## config.mk

```make
export PLATFORM = asap7
export DESIGN_NAME = jtkunio_gfx_romrq
export DESIGN_NICKNAME = d
export VERILOG_FILES = /design/src/rtl/jtkunio_gfx_romrq.sv
export SDC_FILE = /design/constraint.sdc
export NUM_CORES = 1
export LEC_CHECK = 0
export BUFFER_PORTS_ARGS = -buffer_cell BUFx2_ASAP7_75t_R
export CORE_AREA = 1 1 16 16.2
export CORNER = BC
export CTS_BUF_LIST = BUFx8_ASAP7_75t_R
export CTS_CLUSTER_SIZE = 16
export DETAILED_ROUTE_END_ITERATION = 12
export DIE_AREA = 0 0 17 17.2
export PLACE_DENSITY_LB_ADDON = 0.12
export SYNTH_ARGS = -nofsm -noshare
export SYNTH_HDL_FRONTEND = slang
export SYNTH_SLANG_ARGS = --single-unit
```

## constraint.sdc

```tcl
# times in ps, capacitances in fF
create_clock -name clk -period 410 [get_ports clk]
set_input_delay 82 -clock clk [delete_from_list [all_inputs] [get_ports clk]]
set_output_delay 82 -clock clk [all_outputs]
set_load 2 [all_outputs]
```

## src/rtl/jtkunio_gfx_romrq.sv

```systemverilog
// SDRAM-side responder for one graphics ROM layer port, with a tag cache.
// Optional JTKUNIO_ROMRQ_CACHE2_EN: two-entry cache with 1-bit LRU replacement.
module jtkunio_gfx_romrq #(
  parameter int             AW     = 18,
  parameter int             SDW    = 22,
  parameter logic [SDW-1:0] OFFSET = {SDW{1'b0}}
) (
  input  logic           clk,
  input  logic           rst,
  input  logic           rom_cs,
  input  logic [AW-1:0]  rom_addr,
  output logic [31:0]    rom_data,
  output logic           rom_ok,
  output logic [SDW-1:0] sdram_addr,
  output logic           sdram_req,
  input  logic           sdram_ack,
  input  logic           sdram_rdy,
  input  logic [31:0]    sdram_din
);

  typedef enum logic [1:0] {IDLE = 2'd0, REQ = 2'd1, WAIT = 2'd2} state_t;

  state_t         state_r;
  state_t         next_state_s;
  logic [AW-1:0]  pend_addr_r;
  logic           hit_s;
  logic [31:0]    hit_data_s;
  logic           start_s;
  logic           fill_s;
  logic           serve_s;
  logic           bypass_s;
  logic [SDW-1:0] addr_ext_s;

  assign addr_ext_s = SDW'(rom_addr);

`ifdef JTKUNIO_ROMRQ_CACHE2_EN
  logic [AW-1:0] tag_r [2];
  logic [31:0]   data_r [2];
  logic [1:0]    valid_r;
  logic          lru_r;   // entry to replace on the next fill
  logic          hit0_s;
  logic          hit1_s;

  assign hit0_s = valid_r[0] && (tag_r[0] == rom_addr);
  assign hit1_s = valid_r[1] && (tag_r[1] == rom_addr);

  // Two-entry hit detection and data select
  always_comb begin
    hit_s = hit0_s || hit1_s;
    if (hit0_s) begin
      hit_data_s = data_r[0];
    end else begin
      hit_data_s = data_r[1];
    end
  end

  // Cache storage: fills go to the LRU entry, hits mark the other one as victim
  always_ff @(posedge clk or posedge rst) begin
    if (rst) begin
      tag_r[0]  <= {AW{1'b0}};
      tag_r[1]  <= {AW{1'b0}};
      data_r[0] <= 32'h0;
      data_r[1] <= 32'h0;
      valid_r   <= 2'b00;
      lru_r     <= 1'b0;
    end else if (fill_s) begin
      tag_r[lru_r]   <= pend_addr_r;
      data_r[lru_r]  <= sdram_din;
      valid_r[lru_r] <= 1'b1;
      lru_r          <= ~lru_r;
    end else if (serve_s) begin
      lru_r <= hit0_s;
    end
  end
`else
  logic [AW-1:0] tag_r;
  logic [31:0]   data_r;
  logic          valid_r;

  // Single-entry hit detection
  always_comb begin
    hit_s      = valid_r && (tag_r == rom_addr);
    hit_data_s = data_r;
  end

  // Cache storage: every fill overwrites the single entry
  always_ff @(posedge clk or posedge rst) begin
    if (rst) begin
      tag_r   <= {AW{1'b0}};
      data_r  <= 32'h0;
      valid_r <= 1'b0;
    end else if (fill_s) begin
      tag_r   <= pend_addr_r;
      data_r  <= sdram_din;
      valid_r <= 1'b1;
    end
  end
`endif

  // Next-state logic; rdy without a prior ack in REQ is ignored unless ack comes with it
  always_comb begin
    next_state_s = state_r;
    start_s      = 1'b0;
    fill_s       = 1'b0;
    case (state_r)
      IDLE: begin
        if (rom_cs && !hit_s) begin
          next_state_s = REQ;
          start_s      = 1'b1;
        end else begin
          next_state_s = IDLE;
        end
      end
      REQ: begin
        if (sdram_ack && sdram_rdy) begin
          next_state_s = IDLE;
          fill_s       = 1'b1;
        end else if (sdram_ack) begin
          next_state_s = WAIT;
        end else begin
          next_state_s = REQ;
        end
      end
      WAIT: begin
        if (sdram_rdy) begin
          next_state_s = IDLE;
          fill_s       = 1'b1;
        end else begin
          next_state_s = WAIT;
        end
      end
      default: begin
        next_state_s = IDLE;
      end
    endcase
  end

  // Hits only count in IDLE; a completing fill is forwarded straight to the layer
  assign serve_s  = (state_r == IDLE) && rom_cs && hit_s;
  assign bypass_s = fill_s && rom_cs && (rom_addr == pend_addr_r);

  // State register
  always_ff @(posedge clk or posedge rst) begin
    if (rst) begin
      state_r <= IDLE;
    end else begin
      state_r <= next_state_s;
    end
  end

  // Registered layer and SDRAM outputs
  always_ff @(posedge clk or posedge rst) begin
    if (rst) begin
      pend_addr_r <= {AW{1'b0}};
      sdram_addr  <= {SDW{1'b0}};
      sdram_req   <= 1'b0;
      rom_ok      <= 1'b0;
      rom_data    <= 32'h0;
    end else begin
      if (start_s) begin
        pend_addr_r <= rom_addr;
        sdram_addr  <= OFFSET + addr_ext_s;
      end
      if (start_s) begin
        sdram_req <= 1'b1;
      end else if ((state_r == REQ) && sdram_ack) begin
        sdram_req <= 1'b0;
      end
      rom_ok <= bypass_s || serve_s;
      if (bypass_s) begin
        rom_data <= sdram_din;
      end else if (serve_s) begin
        rom_data <= hit_data_s;
      end
    end
  end

endmodule

```

======== Word level (Yosys, flattened, before mapping) ========
Index checks and enable logic that the tools add are counted.
word-level totals
  input bits .............................. 55
  bits in registers ....................... 105
  word-level logic and storage cells ...... 39
  output and inout port bits .............. 56
operators by class
  multiplexer cells ....................... 14
  reduce and logical (&&, ||, !) cells .... 13
  equal/unequal tests ..................... 4
operators with widths
  operator              number
  $mux W32              2
  $eq A18 B18 Y1        2
  $logic_and A1 B1 Y1   8
  $mux W1               7
  $mux W2               3
  $pmux W2 S3           1
  $reduce_bool A2 Y1    2
  $eq A2 B1 Y1 const B  1
  $eq A2 B2 Y1 const B  1
  $logic_not A2 Y1      1
  $pmux W1 S2           1
  $logic_not A1 Y1      1
  $logic_or A1 B1 Y1    1

======== Depth between registers and ports, before layout ========
Gate-level depths: netlist of run 1.
  depth after elaboration ................. 7
  gate-level depth with buffers ........... 7
  mapped depth without buffers ............ 5

======== Worst setup path after synthesis of run 1 ========
OpenSTA, ideal clock, no wires.
  path type ............................... input-to-reg
  start ................................... in rom_addr[0]
  end ..................................... reg rom_data[0]
  required time ........................... 395.3 ps
  arrival time ............................ 233.2 ps
  slack ................................... 162.1 ps
  buffers on the path ..................... 2
  setup time .............................. 14.7 ps
  stages on the path ...................... 7
  cells stage by stage .................... XNOR2x2 > OR4x1 > OR4x1 > BUFx3 > BUFx3 > OAI21x1 > AO31x2
on the way
  longest elaborated chain between the ends .. 4
  elaborated cells on any way between the ends .. 7
  those cells by class .................... eq/ne (2); mux (1); reduce/logical (4)
RTL lines
  what                                 RTL line  RTL
  start, declared                      11        input logic [AW-1:0] rom_addr,
  $eq A18 B18 Y1                       82        hit_s = valid_r && (tag_r == rom_addr);
  $logic_and A1 B1 Y1                  82
  $logic_and A1 B1 Y1                  139       assign serve_s = (state_r == IDLE) && rom_cs && hit_s;
  $reduce_bool A2 Y1 (no source line)  -
  end signal, assigned                 171       rom_data <= sdram_din;
  end signal, assigned                 173       rom_data <= hit_data_s;
  end, declared                        12        output logic [31:0] rom_data,
Several ways; a longest one is shown, not always the timed one.
A chain may end at the register's enable or synchronous reset.

======== Worst setup path in the final report of run 1 ========
  start ................................... in rom_addr[0]
  end ..................................... reg rom_data[24]
Same word-level chain as after synthesis.

==> results.md, run 1 <==
* Status: complete, no violations
* Input/output buffers at around 110
* Crit. Startpoint: rom_addr[0]
* Cell area after placement at 102 um^2
* Core ar. at between 200 and 250 um^2
* Cell Count, Final, Fillers Out at 899
* Pwr dens at 13,000 nW/um^2
* CTS tree: built
* Setup bufs post-CTS at 0
* Worst hold path class: register to register
* Clock skew at around 4.9 ps
* Final Critical Period at 281 ps
* Clk sinks at 105
* Synth async-reset ratio at 100%
* Fmax at 3560 MHz
* Startpoint types: input pin
* Final period util at 68.5%
* Area of the multi-input gates at 40.1 um^2
* Routed via count at 6,124
* Simple-gate share of the synthesized area at approximately 15%
* End point of the critical path: rom_data[24]
* WL/cell at approximately 2.2 um
* Fill count at 1,217
* Syn avg cell area at 0.149 um^2
* Root Driver: BUFx8
* Io pins at about 110
* Critical Setup Path Class: input pin to register
* Critical R2R Launch: tag_r[1]
* Gr usage total at 8.33%
* Drt first pass iters at 3
* Die width at approximately 17 um
* CTS H-Tree Depth at 3
* Vias in the first global route at approximately 6k
* Synth Register Bits at 105
* Skew-Pair Late Insertion Delay at 44 ps
* Main combinational cell family by area after synthesis: compound AO/OA/AOI/OAI gates
* Slew Viols, Final at 0
* WL final at between 1500 and 2000 um
* Adder-Cell Fraction of Synth Area at 0%
* Share of layout cells above drive strength 1 at 37.1%
* Static leakage at 56.8 nW
* Peak supply drop at roughly 2800 uV
* Starting Density at 39.2%
* Post-synthesis sequential area ratio at between 40% and 50%
* Maximum clock path buffer count at 2
* Relative slew slack at between 50% and 60%
* Fin area at 104 um^2
* Setup-failing EPs final at 0
* Synth-to-Final Area Change at 17.2%
* XOR/XNOR Fraction of Synth Area at 4.07%
* Detailed Place HPWL at 1320 um
* Hold Vio Cnt, Final at 0
* Die area at 292 um^2
* Main flop type after synthesis: DFFASRHQNx1
* Fin Setup TNS at 0 ps
* Worst R2R Path Depth at 6
* Nets at 837
* GRT Residual Overflow at 0
* Worst EP arrival at 308 ps
* Setup slack, reg-to-reg at roughly 130 ps
* Worst-path fanout max at 71
* Endpoint class of the critical path: register
* Post-CTS Hold Buffers at 0
* Die Span Y at ~17 um
* Worst r2r dst: rom_data[24]
* Row count at 56
* Worst-Margin Slew at 130 ps
* Unrepaired setup endpoints after global routing: no
* Sequential Area at 39.8 um^2
* Clock slew at reported path FFs at 15 ps
* Final Util at 46.0%
* Cell variety after synth at 34
* Post-DRT Antenna Nets at 0
* TritonCTS buffer count at 9
* Placed cells at 883
* Synth Instances at between 500 and 600
* Initial drt markers at roughly 150
* Ant diodes at 0
* Synth Warn # at 1
* Largest net degree at the start of global routing at between 70 and 80
* Max-cap violations at 0
* Global placement routability congestion at roughly 0.54
* Vias per cell at 6.81
* DRC at 0
* Post-CTS Resized at 0
* Worst path required time at 437 ps
* Compound-Gate Fraction of Synth Area at about a quarter
* Post-Syn Area at 88.7 um^2
* First-pass GRT wire length at 3130 um
-- through the flow --
step	setup WS [ps]	hold WS [ps]	power, mW
2_1_floorplan	135	35.3	1.02
3_3_place_gp	96.0	39.4	1.10
4_1_cts	140	40.3	1.36
3_5_place_dp	95.9	39.9	1.11
6_report	129	40.1	1.35
5_1_grt	125	41.8	1.40
-- how the worst min path moves through the flow --
stage / from / to / slack [ps] / depth (start not counted)
after floorplan: valid_r / valid_r / 35 / 1
after global routing: valid_r / valid_r / 42 / 1
after CTS: sdram_addr[16] / sdram_addr[16] / 40 / 1
after global placement: sdram_addr[16] / sdram_addr[16] / 39 / 1
final: sdram_addr[16] / sdram_addr[16] / 40 / 1
after detailed placement: valid_r / valid_r / 40 / 1
-- registers in the layout, summed over array words and instances (netlist names) --
| signal | flops |
|---|---|
| tag_r | 18 |
| sdram_addr | 18 |
| rom_data | 32 |
| rom_ok | 1 |
| valid_r | 1 |
| state_r | 2 |
| data_r | 32 |
| sdram_req | 1 |
-- cell usage in the layout (no fill, tap or decap), types with 2 or more instances in the layout --
| cell type | n |
|---|---|
| OAI21x1 | 36 |
| OA211x2 | 19 |
| OA21x2 | 52 |
| TIELOx1 | 4 |
| XNOR2x1 | 6 |
| NAND2x1 | 22 |
| AND2x2 | 3 |
| BUFx3 | 9 |
| AO22x1 | 2 |
| OR3x1 | 34 |
| AOI221x1 | 4 |
| XNOR2x2 | 6 |
| DFFASRHQNx1 | 105 |
| OR4x1 | 4 |
| BUFx2 | 106 |
| BUFx6f | 3 |
| AO31x2 | 32 |
| NOR2x1 | 2 |
| INVx2 | 3 |
| XOR2x2 | 10 |
| OR2x2 | 32 |
| INVx5 | 2 |
| OAI22x1 | 3 |
| NAND3x1 | 2 |
| AND4x1 | 34 |
| BUFx8 | 9 |
| INVx1 | 108 |
| TIEHIx1 | 105 |
| AOI21x1 | 18 |
| AND3x1 | 3 |
-- power by group --
part / internal (mW) / switching (mW) / leakage (nW)
Clock: 0.109 / 0.145 / 1.76
Combinational: 0.241 / 0.229 / 41.8
Sequential: 0.543 / 0.0850 / 13.2
Total: 0.893 / 0.459 / 56.8
-- cells by family (layout without fill, tap and decap cells) --
family / Yosys count / in the layout
buf+inv: 157 / 242
simple gates: 140 / 140
other cells: 2 / 109
compound gates: 169 / 169
flops: 105 / 105
xor+xnor: 22 / 22
-- worst max-delay path, stage by stage --
cell,delay [ps]
BUFx2,14
XNOR2x2,26
OR4x1,26
OR4x2,44
BUFx6f,38
OAI21x1,27
AO31x2,19
-- synth_stat cells, types with 3 or more instances --
library cell	instances	share of area [%]
XOR2x2	10	1.8
DFFASRHQNx1	105	45
AOI221x1	4	0.92
AOI21x1	18	2.4
OR2x2	32	3.2
OA211x2	19	2.5
XNOR2x1	6	1.2
XNOR2x2	6	1.1
AND2x2	3	0.30
AO31x2	32	8.4
OR3x1	34	3.4
BUFx3	16	1.6
OR4x1	5	0.58
OAI21x1	36	4.7
OAI22x1	3	0.49
AND4x1	34	3.9
AND3x1	3	0.30
NAND2x1	22	2.2
OA21x2	52	6.0
INVx1	107	5.3
BUFx2	30	2.5
-- routing by layer --
| metal | wire, um | GRT usage, % | share of wire, % | vias up |
|---|---|---|---|---|
| M1 | - | - | - | 2252 |
| M7 | 0 | 0 | 0 | - |
| M3 | 966 | 16.8 | 49 | 328 |
| M6 | 0 | 0 | 0 | 0 |
| M2 | 778 | 19.2 | 40 | 3473 |
| M4 | 153 | 2.23 | 7.8 | 71 |
| M5 | 70 | 2.63 | 3.6 | 0 |
-- cell type report --
type | instances | area share (%)
multi-input combinational | 331 | 38.6
sequential | 105 | 38.3
timing repair buffer | 118 | 8.61
tie | 109 | 4.58
inverter | 108 | 4.57
tap | 112 | 3.14
clock buffer | 9 | 1.51
clock inverter | 7 | 0.729
No activity file was read; power rests on OpenSTA's default activity.
==> run 2: changes to the inputs <==
--- a/config.mk
+++ b/config.mk
@@ -5,13 +5,14 @@
 export SDC_FILE = /design/constraint.sdc
 export NUM_CORES = 1
 export LEC_CHECK = 0
+export ABC_AREA = 1
 export BUFFER_PORTS_ARGS = -buffer_cell BUFx2_ASAP7_75t_R
-export CORE_AREA = 1 1 16 16.2
+export CORE_AREA = 1 1 16.9 17.1
 export CORNER = BC
 export CTS_BUF_LIST = BUFx8_ASAP7_75t_R
 export CTS_CLUSTER_SIZE = 16
 export DETAILED_ROUTE_END_ITERATION = 12
-export DIE_AREA = 0 0 17 17.2
+export DIE_AREA = 0 0 17.9 18.1
 export PLACE_DENSITY_LB_ADDON = 0.12
 export SYNTH_ARGS = -nofsm -noshare
 export SYNTH_HDL_FRONTEND = slang
==> constraint.sdc (replaced) <==
# times in ps, capacitances in fF
create_clock -name clk -period 270 [get_ports clk]
set_input_delay 54 -clock clk [delete_from_list [all_inputs] [get_ports clk]]
set_output_delay 54 -clock clk [all_outputs]
set_load 2 [all_outputs]
==> results.md, run 2 <==
* Status: complete, no violations
* Synth Register Bits at 105 (unchanged)
* Clock slew at reported path FFs at 16 ps (about the same)
* Starting Density at 39.2% (about the same)
* Synth async-reset ratio at 100% (unchanged)
* Routed via count at 6,453 (+5.4%)
* Worst-path fanout max at 8 (-89%)
* TritonCTS buffer count at 9 (unchanged)
* Static leakage at 58.1 nW (+2.3%)
* Io pins at 111 (unchanged)
* CTS tree: built
* Cell Count, Final, Fillers Out at 1,023 (+14%)
* Worst path required time at 307 ps (-130 ps)
* Final period util at between 80% and 90%
* Share of layout cells above drive strength 1 at 23.6% (-13 points)
* Post-DRT Antenna Nets at 0 (unchanged)
* Unrepaired setup endpoints after global routing: no
* Post-CTS Resized at 0 (unchanged)
* Top-count cell post-synth: DFFASRHQNx1
* Vias in the first global route at 6,081 (+1.4%)
* Worst-Margin Slew at 171 ps (+40.9 ps)
* Fin area at 115 um^2 (+11%)
* WL final at 2040 um (+3.6%)
* Detailed Place HPWL at 1520 um (+15%)
* Clock skew at 4.60 ps (-0.312 ps)
* First-pass GRT wire length at 3210 um (+2.5%)
* Pwr dens at 20,400 nW/um^2 (+57%)
* Largest net degree at the start of global routing at 67 (-6.9%)
* Worst hold path class: input pin to register
* Global placement routability congestion at 0.541 (+0.13%)
* Fin Setup TNS at 0 ps (unchanged)
* Most frequent cells in the layout: BUFx2, DFFASRHQNx1, TIEHIx1, INVx1, NOR2x1
* Cell variety after synth at 33 (-2.9%)
* Endpoint class of the critical path: register
* Top cells by area, synth: DFFASRHQNx1, NAND3x1, OAI21x1
* Most common cell after layout, fill and taps aside: BUFx2
* Setup bufs post-CTS at 0 (unchanged)
* Die area at 324 um^2 (+11%)
* Vias per cell at 6.31 (-7.4%)
* Peak supply drop at 5310 uV (+89%)
* Row count at 59 (+5.4%)
* Max-cap violations at 0 (unchanged)
* Gr usage total at 7.84% (-0.49 points)
* Die Span Y at 18.1 um (+5.2%)
* Clk sinks at 105 (unchanged)
* Nets at 955 (+14%)
* Synth-to-Final Area Change at 16.9%
* Post-synth top area share at 40.3% (-4.6 points)
* Fill count at 1,405 (+15%)
* Setup-failing EPs final at 0 (unchanged)
* Main flop type after synthesis: DFFASRHQNx1
* Top flop regs: data_r: 32 flops, rom_data: 32 flops
* Fmax at approximately 4300 MHz
* WL/cell at 1.99 um (-9.0%)
* Commonest cells in the netlist: DFFASRHQNx1, INVx1, NOR2x1
* Synth Instances at 690 (+16%)
* Critical Setup Path Class: register to register
* Post-CTS Hold Buffers at 0 (unchanged)
* Cell area after placement at 113 um^2 (+11%)
* Worst EP arrival at 270 ps (-37 ps)
* Slew Viols, Final at 0 (unchanged)
* Ant diodes at 0 (unchanged)
* Final Critical Period at 233 ps
* Placed cells at 1,007 (+14%)
* Core ar. at 252 um^2 (+11%)
* Final Power at 2.35 mW (+74%)
* Startpoint types: register
* Die width at 17.9 um (+5.3%)
* Yosys top cell by area: DFFASRHQNx1
* Post-Syn Area at 98.8 um^2 (+11%)
* Maximum clock path buffer count at 2 (unchanged)
* Synth Warn # at 1 (unchanged)
* Final Util at 45.8% (-0.18 points)
* Post-synthesis sequential area ratio at 40.3% (-4.6 points)
* Initial drt markers at 102 (-31%)
* Skew-Pair Late Insertion Delay at 44 ps (about the same)
* GRT Residual Overflow at 0 (unchanged)
* Syn avg cell area at 0.143 um^2 (-4.0%)
* Hold Vio Cnt, Final at 0 (unchanged)
* Input/output buffers at 106 (unchanged)
* CTS H-Tree Depth at 3 (unchanged)
* Drt first pass iters at 4 (+1)
* Relative slew slack at 46.6% (-13 points)
* DRC at 0 (unchanged)
* Root Driver: BUFx8
-- run 2: cell types whose count changed after synthesis, sizes merged, moves of 6 or more --
cell   change
NOR2      +88
OA21      -50
NAND3     +66
AND4      -33
AO21      +53
BUF        -6
OR3       -34
AOI21      -8
OA211     -19
OR2       -32
AO31      -32
OAI21     +44
NAND2     +60
-- run 2: cell families (layout without fill, tap and decap cells) --
logic type	count (synthesis)	after routing	share of synthesized area, %
DFF	105	105	40.3
buffers and inverters	152	260	9.93
and+or+nand+nor	252	252	28.9
xor gates and xnor gates	19	19	3.10
other	2	109	0.0885
AOI/OAI and AO/OA	160	160	17.7
-- run 2: final timing paths --
| path | from | end | cells past startpoint | slack, ps |
|---|---|---|---|---|
| setup / recovery | state_r[1] | rom_data[2] | 11 | 37 |
| hold / removal | sdram_rdy | state_r[1] | 2 | 15 |
| setup reg to reg | state_r[1] | rom_data[2] | 11 | 37 |
| hold reg to reg | valid_r | valid_r | 1 | 39 |
| max in group asynchronous | rst | tag_r[15] | 3 | 168 |
| min in group asynchronous | rst | data_r[29] | 2 | 35 |
-- run 2: worst max-delay path: stages (launching register included) --
cell and delay [ps]:
DFFASRHQNx1 48, INVx2 11, NOR2x1 11, NAND2x1 18
AOI21x1 19, NAND2x1 22, INVx1 13, NAND2x2 25
BUFx3 28, OAI21x1 9, NAND2x1 12, OAI21x1 7
-- run 2: power by group --
group	total [mW]	internal (mW)	switching, mW
clock network	0.399	0.192	0.207
registers	0.950	0.745	0.205
logic	1.00	0.475	0.529
total	2.35	1.41	0.940
-- run 2: routing by layer --
| layer | vias up | wire length (um) | track usage [%] |
|---|---|---|---|
| M6 | 0 | 0 | 0 |
| M1 | 2477 | - | - |
| M4 | 63 | 153 | 2.31 |
| M3 | 282 | 953 | 15.2 |
| M7 | - | 0 | 0 |
| M2 | 3631 | 874 | 19.0 |
| M5 | 0 | 58 | 1.93 |
-- run 2: per-stage QoR --
stage	hold WS (ps)	setup slack [ps]
after detailed placement	39.1	26.1
final	15.3	36.8
after CTS	14.5	38.6
after floorplan	37.1	22.7
after global routing	14.0	28.5
after global placement	39.1	26.8
-- run 2: area by class of cell --
type | count | area [um^2] | share of cell area (%)
multi-input combinational | 431 | 49.1 | 42.5
tie | 109 | 4.77 | 4.13
inverter | 109 | 5.02 | 4.34
timing repair buffer | 135 | 11.1 | 9.60
clock inverter | 5 | 0.335 | 0.290
sequential | 105 | 39.8 | 34.5
clock buffer | 11 | 1.92 | 1.67
tap | 118 | 3.44 | 2.98
==> run 3: changes to the inputs <==
--- a/config.mk
+++ b/config.mk
@@ -7,6 +7,8 @@
 export LEC_CHECK = 0
 export ABC_AREA = 1
 export BUFFER_PORTS_ARGS = -buffer_cell BUFx2_ASAP7_75t_R
+export CELL_PAD_IN_SITES_DETAIL_PLACEMENT = 1
+export CELL_PAD_IN_SITES_GLOBAL_PLACEMENT = 2
 export CORE_AREA = 1 1 16.9 17.1
 export CORNER = BC
 export CTS_BUF_LIST = BUFx8_ASAP7_75t_R
==> results.md, run 3 (synthesized netlist as in run 2, its figures left out) <==
* TritonCTS buffer count at 9 (unchanged)
* Post-CTS Resized at 0 (unchanged)
* Seq pwr share at 40.8% (+0.4 points)
* Slew Viols, Final at 0 (unchanged)
* Gr usage total at 8.39% (+0.55 points)
* Fin area at 115 um^2 (-0.45%)
* Maximum clock path buffer count at 2 (unchanged)
* Vias in the first global route at 6,685 (+9.9%)
* Synth-to-Final Area Change at 16.3%
* Unrepaired setup endpoints after global routing: no
* Most frequent cells in the layout: BUFx2, DFFASRHQNx1, TIEHIx1, INVx1, NOR2x1
* Worst EP arrival at 268 ps (-2 ps)
* Startpoint types: register
* Worst-path fanout max at 32 (+24)
* Sequential Area at 39.8 um^2 (unchanged)
* DRC at 0 (unchanged)
* Most common cell after layout, fill and taps aside: BUFx2
* Nets at 947 (-0.84%)
* Routed via count at 6,472 (+0.29%)
* Area of the multi-input gates at 49.1 um^2 (unchanged)
* Core ar. at 252 um^2 (unchanged)
* Skew-Pair Late Insertion Delay at 43 ps (about the same)
* Fmax at 4180 MHz (-2.6%)
* Input/output buffers at 106 (unchanged)
* Setup-failing EPs final at 0 (unchanged)
* Starting Density at 39.2% (unchanged)
* Root Driver: BUFx8
* Pwr dens at 20,300 nW/um^2 (-0.41%)
* Hold Vio Cnt, Final at 0 (unchanged)
* Io pins at 111 (unchanged)
* Setup bufs post-CTS at 0 (unchanged)
* First-pass GRT wire length at 3470 um (+8.2%)
* Worst path required time at 299 ps (-8 ps)
* Cell area after placement at 113 um^2 (-0.41%)
* Max-cap violations at 0 (unchanged)
* Switch share at 40.7% (+0.71 points)
* Drt first pass iters at 4 (unchanged)
* Cell Count, Final, Fillers Out at 1,014 (-0.88%)
* Ant diodes at 0 (unchanged)
* Final worst setup slack at 30.7 ps (-6.17 ps)
* Vias per cell at 6.38 (+1.2%)
* Final period util at 88.6% (+2.3 points)
* Share of layout cells above drive strength 1 at 22.8% (-0.88 points)
* Post-DRT Antenna Nets at 0 (unchanged)
* Fill count at 1,681 (+20%)
* CTS tree: built
* Internal power at 1.38 mW (-2.0%)
* Clk sinks at 105 (unchanged)
* Worst-Margin Slew at 167 ps (-4.19 ps)
* Final Critical Period at 239 ps (+6.17 ps)
* Final Power at 2.33 mW (-0.87%)
* Die Span Y at 18.1 um (unchanged)
* Initial drt markers at 151 (+48%)
* Clk pwr share at 16.0% (-0.9 points)
* Placed cells at 999 (-0.79%)
* Setup Slack @ Placement at 26.0 ps (-0.0491 ps)
* GRT Residual Overflow at 0 (unchanged)
* Global placement routability congestion at 0.536 (-1.0%)
* Die area at 324 um^2 (unchanged)
* Detailed Place HPWL at 1610 um (+5.8%)
* CTS H-Tree Depth at 3 (unchanged)
* WL/cell at 2.15 um (+7.7%)
* Switching power of the nets at 0.949 mW (+0.90%)
* Clock skew at 3.42 ps (-1.18 ps)
* Post-CTS Hold Buffers at 0 (unchanged)
* Relative slew slack at 47.9% (+1.3 points)
* WL final at 2180 um (+6.8%)
* Worst hold path class: input pin to register
* Clock slew at reported path FFs at 16 ps (about the same)
* Fin Setup TNS at 0 ps (unchanged)
* Row count at 59 (unchanged)
* Peak supply drop at 5090 uV (-4.2%)
* Status: complete, no violations
* Largest net degree at the start of global routing at 75 (+12%)
* Top flop regs: data_r: 32 flops, rom_data: 32 flops
* Static leakage at 57.2 nW (-1.5%)
* Critical Setup Path Class: register to register
* Combinational Power Share at 43.2% (+0.5 points)
* Endpoint class of the critical path: register
* Die width at 17.9 um (unchanged)
## run 3: cell type report
| cell class | instances | share of cell area [%] |
|---|---|---|
| repair buffers | 127 | 9.24 |
| clock buffers | 9 | 1.37 |
| flip-flops and latches | 105 | 34.6 |
| clock inverters | 6 | 0.545 |
| multi-input cells | 431 | 42.7 |
| tie cells | 109 | 4.15 |
| inverters | 109 | 4.36 |
| well taps | 118 | 2.99 |
## run 3: through the flow
step,util [%],hold slack (ps)
floorplan,-,37.1
global placement,44.7,38.7
detailed placement,44.7,38.6
CTS,45.6,15.0
global route,45.6,15.0
finish,45.6,17.0
## run 3: power by group through the flow
stage	combinational, mW	sequential (mW)	clock [mW]
floorplan	0.870	0.946	0
global placement	0.999	0.960	0
detailed placement	1.01	0.965	0
CTS	1.02	0.953	0.383
global route	1.06	0.965	0.400
finish	1.01	0.951	0.373
## run 3: worst paths after layout
check	start	end	slack [ps]	cells after the start
setup / recovery	sdram_addr[4]	rom_data[0]	31	9
hold / removal	sdram_rdy	state_r[1]	17	2
setup reg to reg	sdram_addr[4]	rom_data[0]	31	9
hold reg to reg	valid_r	valid_r	40	1
max in group asynchronous	rst	rom_data[28]	150	3
min in group asynchronous	rst	rom_ok	26	2
## run 3: routing by layer
metal | vias to the layer above | wire (um) | share of wire [%] | global-route usage, %
M3 | 231 | 1120 | 51 | 18.3
M6 | 0 | 0 | 0 | 0
M1 | 2460 | - | - | -
M2 | 3716 | 860 | 39 | 18.2
M5 | 0 | 64 | 2.9 | 1.89
M7 | - | 0 | 0 | 0
M4 | 65 | 137 | 6.3 | 2.38
## run 3: worst max-delay path: stages (launching register included)
cell	delay (ps)
DFFASRHQNx1	59
NAND2x1	17
OAI21x1	10
NOR2x1	12
NAND2x1	15
NOR2x2	13
BUFx24	23
NAND3x1	31
NAND2x1	10
OAI21x1	10
